### src/rtl/timer_display_driver.sv
`default_nettype none
// ============================================================================
// Module      : timer_display_driver
// Description : Converts timer MSB/LSB binary values to BCD and scans them
//               onto a common-anode 4-digit seven-segment display (MM.SS).
//               Optional macro LEADING_ZERO_BLANK_EN blanks a zero minutes-tens.
// Revision    : 1.0 - initial release
// ============================================================================
module timer_display_driver #(
    parameter int SCAN_DIV = 50000
) (
    input  logic        clk,
    input  logic        rst_n,
    input  logic [7:0]  msb_bin,
    input  logic [7:0]  lsb_bin,
    input  logic        blank,
    output logic [6:0]  seg_n,
    output logic        dp_n,
    output logic [3:0]  an_n,
    output logic [15:0] bcd_out,
    output logic        busy,
    output logic        overrange
);

    localparam int                c_cnt_w     = (SCAN_DIV > 2) ? $clog2(SCAN_DIV) : 1;
    localparam logic [c_cnt_w-1:0] c_scan_last = c_cnt_w'(SCAN_DIV - 1);

    typedef enum logic [1:0] {
        ST_IDLE   = 2'd0,
        ST_SHIFT  = 2'd1,
        ST_COMMIT = 2'd2
    } state_t;

    // One double-dabble iteration on {hundreds, tens, ones, binary}.
    function automatic logic [19:0] dd_step(input logic [19:0] v);
        logic [19:0] a;
        a = v;
        if (a[19:16] >= 4'd5) a[19:16] = a[19:16] + 4'd3;
        if (a[15:12] >= 4'd5) a[15:12] = a[15:12] + 4'd3;
        if (a[11:8]  >= 4'd5) a[11:8]  = a[11:8]  + 4'd3;
        return {a[18:0], 1'b0};
    endfunction

    function automatic logic [6:0] seg_decode(input logic [3:0] d);
        logic [6:0] s;
        case (d)
            4'd0:    s = 7'b1000000;
            4'd1:    s = 7'b1111001;
            4'd2:    s = 7'b0100100;
            4'd3:    s = 7'b0110000;
            4'd4:    s = 7'b0011001;
            4'd5:    s = 7'b0010010;
            4'd6:    s = 7'b0000010;
            4'd7:    s = 7'b1111000;
            4'd8:    s = 7'b0000000;
            4'd9:    s = 7'b0010000;
            default: s = 7'b1111111;
        endcase
        return s;
    endfunction

    state_t             r_state;
    state_t             w_state_next;
    logic [15:0]        r_snap;
    logic               r_snap_valid;
    logic [19:0]        r_dd_msb;
    logic [19:0]        r_dd_lsb;
    logic [2:0]         r_shift_cnt;
    logic [c_cnt_w-1:0] r_scan_cnt;
    logic [1:0]         r_idx;

    logic               w_changed;
    logic               w_capture;
    logic               w_shift;
    logic               w_commit;
    logic               w_msb_over;
    logic               w_lsb_over;
    logic [7:0]         w_msb_digits;
    logic [7:0]         w_lsb_digits;
    logic               w_scan_wrap;
    logic [1:0]         w_idx_next;
    logic [3:0]         w_digit;
    logic               w_lz_blank;
    logic [6:0]         w_seg_n;
    logic [3:0]         w_an_n;
    logic               w_dp_n;

    assign w_changed = !r_snap_valid || ({msb_bin, lsb_bin} != r_snap);

    always_ff @(posedge clk) begin
        if (!rst_n) r_state <= ST_IDLE;
        else        r_state <= w_state_next;
    end

    always_comb begin
        w_state_next = r_state;
        w_capture    = 1'b0;
        w_shift      = 1'b0;
        w_commit     = 1'b0;
        case (r_state)
            ST_IDLE: begin
                if (w_changed) begin
                    w_capture    = 1'b1;
                    w_state_next = ST_SHIFT;
                end
            end
            ST_SHIFT: begin
                w_shift = 1'b1;
                if (r_shift_cnt == 3'd7) w_state_next = ST_COMMIT;
            end
            ST_COMMIT: begin
                w_commit     = 1'b1;
                w_state_next = ST_IDLE;
            end
            default: w_state_next = ST_IDLE;
        endcase
    end

    // A value above 99 leaves a non-zero hundreds nibble; it saturates to 99.
    assign w_msb_over   = (r_dd_msb[19:16] != 4'd0);
    assign w_lsb_over   = (r_dd_lsb[19:16] != 4'd0);
    assign w_msb_digits = w_msb_over ? 8'h99 : r_dd_msb[15:8];
    assign w_lsb_digits = w_lsb_over ? 8'h99 : r_dd_lsb[15:8];

    always_ff @(posedge clk) begin
        if (!rst_n) begin
            r_snap       <= 16'h0000;
            r_snap_valid <= 1'b0;
            r_dd_msb     <= 20'h00000;
            r_dd_lsb     <= 20'h00000;
            r_shift_cnt  <= 3'd0;
            bcd_out      <= 16'h0000;
            busy         <= 1'b0;
            overrange    <= 1'b0;
        end else begin
            if (w_capture) begin
                r_snap      <= {msb_bin, lsb_bin};
                r_dd_msb    <= {12'h000, msb_bin};
                r_dd_lsb    <= {12'h000, lsb_bin};
                r_shift_cnt <= 3'd0;
                busy        <= 1'b1;
            end
            if (w_shift) begin
                r_dd_msb    <= dd_step(r_dd_msb);
                r_dd_lsb    <= dd_step(r_dd_lsb);
                r_shift_cnt <= r_shift_cnt + 3'd1;
            end
            if (w_commit) begin
                bcd_out      <= {w_msb_digits, w_lsb_digits};
                overrange    <= w_msb_over | w_lsb_over;
                r_snap_valid <= 1'b1;
                busy         <= 1'b0;
            end
        end
    end

    assign w_scan_wrap = (r_scan_cnt == c_scan_last);
    assign w_idx_next  = w_scan_wrap ? r_idx + 2'd1 : r_idx;

    always_ff @(posedge clk) begin
        if (!rst_n) begin
            r_scan_cnt <= '0;
            r_idx      <= 2'd0;
        end else begin
            r_scan_cnt <= w_scan_wrap ? '0 : r_scan_cnt + c_cnt_w'(1);
            r_idx      <= w_idx_next;
        end
    end

`ifdef LEADING_ZERO_BLANK_EN
    assign w_lz_blank = (w_idx_next == 2'd3) && (bcd_out[15:12] == 4'd0);
`else
    assign w_lz_blank = 1'b0;
`endif

    // Outputs are computed from the upcoming index so the digit changes on the
    // same edge the index advances.
    always_comb begin
        w_digit = 4'd0;
        w_seg_n = 7'h7F;
        w_an_n  = 4'hF;
        w_dp_n  = 1'b1;
        case (w_idx_next)
            2'd0:    w_digit = bcd_out[3:0];
            2'd1:    w_digit = bcd_out[7:4];
            2'd2:    w_digit = bcd_out[11:8];
            default: w_digit = bcd_out[15:12];
        endcase
        if (!blank && !w_lz_blank) begin
            w_seg_n = seg_decode(w_digit);
            w_an_n  = ~(4'b0001 << w_idx_next);
        end
        if (!blank && (w_idx_next == 2'd2)) w_dp_n = 1'b0;
    end

    always_ff @(posedge clk) begin
        if (!rst_n) begin
            seg_n <= 7'h7F;
            dp_n  <= 1'b1;
            an_n  <= 4'hF;
        end else begin
            seg_n <= w_seg_n;
            dp_n  <= w_dp_n;
            an_n  <= w_an_n;
        end
    end

endmodule
`default_nettype wire

### config.mk
export PLATFORM = ihp-sg13g2
export DESIGN_NAME = timer_display_driver
export DESIGN_NICKNAME = d
export VERILOG_FILES = /design/src/rtl/timer_display_driver.sv
export SDC_FILE = /design/constraint.sdc
export NUM_CORES = 1
export LEC_CHECK = 0
export ABC_CLOCK_PERIOD_IN_PS = 1900
export BUFFER_PORTS_ARGS = -buffer_cell sg13g2_buf_2
export CAP_MARGIN = 20
export CORE_MARGIN = 24
export CORE_UTILIZATION = 30
export CTS_BUF_LIST = sg13g2_buf_8 sg13g2_buf_16
export CTS_CLUSTER_SIZE = 8
export DETAILED_ROUTE_END_ITERATION = 12
export GPL_TIMING_DRIVEN = 0
export PLACE_DENSITY = 0.57
export SYNTH_ARGS = -nofsm -noshare
export SYNTH_HDL_FRONTEND = slang
export SYNTH_SLANG_ARGS = --single-unit
### constraint.sdc
create_clock -name clk -period 1.9 [get_ports clk]
set_input_delay 0.19 -clock clk [delete_from_list [all_inputs] [get_ports clk]]
set_output_delay 0.19 -clock clk [all_outputs]
set_load 0.05 [all_outputs]
==> flow_metrics.tcl <==
set metrics [dict create \
    status "complete, but fails checks" \
    p_total_uw 5340 \
    critical_path.cell_chain "buf_8 > nand4_1 > or4_1 > buf_1 > buf_1 > o21ai_1 > a21oi_2 > nor4_1 > or2_1 > a22oi_1" \
    postSynthCellCount 625 \
    critPathTopFamily "simple AND/OR/NAND/NOR gates" \
    wl_mm 19.7 \
    clk_path_buf_depth 2 \
    busiest_layer "Metal2" \
    dieArea_mm2 0.0540 \
    nFillCells 2142 \
    worst_pin_slew_ns 0.289 \
    finalMaxSlewViolations 0 \
    area_growth_pct 22.3 \
    cts_tree "done" \
    via_per_inst 5.60 \
    grt_pass1_vias 4745 \
    cp-end-kind "flop" \
    place_ws_ns -0.0653 \
    placement.io_buffers 47 \
    dr.first_iter.drc_count 222 \
    yosysTopAreaCell "dfrbpq_1" \
    timing.final.ws_setup_ns 0.0875 \
    worstPathRequired_ns 2.07 \
    violations "max-fanout violations" \
    hp-class "input pin to flop" \
    layout.cells.non_filler 833 \
    fmax_mhz 552 \
    p_leak_uw 1.36 \
    grt_pass1_wl_mm 30.8 \
    drive_gt1_frac 0.0972 \
    crit_fanout 8 \
    ant_nets 0 \
    cts_made_buffers 17 \
    placedCellCount 812 \
    first_pass_iters 4 \
    relSlewSlack 0.885 \
    grt_max_degree 17 \
    cts_root_buf "buf_8" \
    rows 48 \
    wire_per_inst_um 23.7 \
    path_buf_inv 3 \
    fp.dieH_um 232 \
    fin_crit_sh 0.954 \
    crit_path_max_incr_delay_ns 0.24 \
    crit_top_cell "buf_1" \
    skew_ns 0.00282 \
    final_hold_viol_count 0 \
    fp.coreArea_mm2 0.0334 \
    metal4_usage 0 \
    die_x_um 232 \
    hold_buffers 0 \
    synthTopCellsByCount "dfrbpq_1 (110), nand2_1 (76), a21oi_1 (64), o21ai_1 (57), nor2_1 (50)" \
    peakVddDrop_mv 10.6 \
    finalSetupTns_ns 0 \
    finalCriticalPeriod_ns 1.81 \
    vias 4662 \
    pwr_density_cell_mw_per_mm2 428 \
    synthDistinctLibCells 33 \
    num_antenna_cells 0 \
    cts.reportedPaths.clkPinSlew_ns 0.03 \
    ys.flop_type "dfrbpq_1" \
    crit_arrival_ns 1.98 \
    metal3_usage 0.0766 \
    yosys_warnings 1 \
    final_util 0.373 \
    avgSynthCellArea_um2 16.3 \
    drc 0 \
    n_tap_cell 0 \
    grt-ovfl-total 0 \
    ios 49 \
    synthTopCellsByArea "dfrbpq_1 (53%), a21oi_1 (5.7%), nand2_1 (5.4%), o21ai_1 (5.1%), xnor2_1 (3.7%)" \
    start_util 0.305 \
    path_class "flop to flop" \
    ys_ff_latch 110 \
    ctsHtreeMaxLevel 4 \
    fanout_violations 1 \
    netlist.area_leader.share 0.528 \
    fin_nets 852 \
    rsz0062_at_grt "yes" \
    place_congestion 0.505 \
    antenna_found_initial 0 \
    cap_violations 0 \
    netlist_area_mm2 0.0102 \
    yosysMostFrequentCell "dfrbpq_1" \
    cts_sinks 110 \
    yosysSeqAreaShare 0.528 \
    final-setup-viol-count 0 \
    grtUsageTotal 0.0494 \
    slowest_stage "or4_1" \
    startpoint_type "flop" \
    grtUsagemetal2 0.126 \
    insertion_delay_ns 0.30 \
    hpwl_mm 15.5 \
]
[area by class of cell]
class	instances	area, µm²	area share
plain buffers	47	359	0.0288
clock buffers	17	749	0.0600
tie cells	110	798	0.0640
flip-flops and latches	110	5390	0.432
multi-input cells	453	4410	0.354
inverters	14	76.2	0.00611
repair buffers	80	686	0.0549
clock inverters	2	10.9	0.000872
[layer usage]
layer,wire (µm),vias up
Metal1,-,2555
Metal2,11300,2057
Metal3,8180,50
Metal4,283,0
Metal5,0,-
[stage by stage]
stage               hold WS, ns  area, µm²
global placement          0.285      11400
detailed placement        0.290      11600
CTS                      0.0633      12400
global route             0.0591      12500
floorplan                 0.274      11000
finish                   0.0849      12500
[registers in the layout (all words and copies together), names as in the netlist, 3 cells and up]
name and cells:
r_shift_cnt 3, an_n 4, r_dd_msb 20, bcd_out 16, r_snap 16, seg_n 7
r_dd_lsb 20, r_scan_cnt 16
[path summary, 6_finish.rpt]
path	startpoint	to	slack [ns]	depth (start not counted)
worst min register to register	r_dd_msb[5]	r_dd_msb[5]	0.29	2
worst max register to register	r_scan_cnt[0]	seg_n[0]	0.09	10
worst min-delay path	lsb_bin[5]	r_snap[5]	0.08	3
worst max-delay path	r_scan_cnt[0]	seg_n[0]	0.09	10
[what timing repair did]
item	CTS	global route
setup endpoints to repair	6	19
gates resized for setup	1	6
pin swaps	0	3
setup buffers	0	2
endpoints found under the hold margin	0	0
[tightest hold or removal path, delay by kind of cell]
family / cells / cell delay (ns)
AO/OA/AOI/OAI: 1 / 0.05
AND/OR/NAND/NOR: 1 / 0.04
buffers and inverters: 1 / 0.07
[cell families after synthesis]
kind of cell | count (synthesis) | share of synthesized area
compound gates | 164 | 0.157
xor+xnor | 37 | 0.0526
buf+inv | 61 | 0.0427
flops | 110 | 0.528
mux | 5 | 0.00889
other cells | 1 | 0.000711
simple gates | 247 | 0.210
[report_power, final]
| part | total [µW] | switching (µW) | internal, µW |
|---|---|---|---|
| combinational | 226 | 144 | 82.0 |
| sequential | 3200 | 22.8 | 3180 |
| clock | 1910 | 649 | 1260 |
| total | 5340 | 816 | 4520 |
[cells in the final DEF (no fill, tap or decap), types with 3 or more instances in the layout]
cell type  Yosys  routed
xor2_1        11      11
nand2b_1      26      26
nor2b_1        4       4
nor2_1        50      50
or3_1          3       3
tiehi          1     110
xnor2_1       26      26
nand4_1        9       9
a21oi_1       64      63
nor4_1        11       8
dfrbpq_1     110     110
inv_1         14      16
or2_1          7       7
nand3_1       22      22
and2_1        10      10
nor4_2         1       4
mux2_1         5       5
o21ai_1       57      57
nand3b_1       5       5
nor3_1        10      10
and3_1         3       3
or4_1          4       4
a22oi_1       27      27
a21oi_2        2       3
and4_1         3       3
nand2_1       76      76
a21o_1        12      12
buf_16         0      16
buf_2          1      51
buf_1         45      73
(Power assumes the default switching activity.)
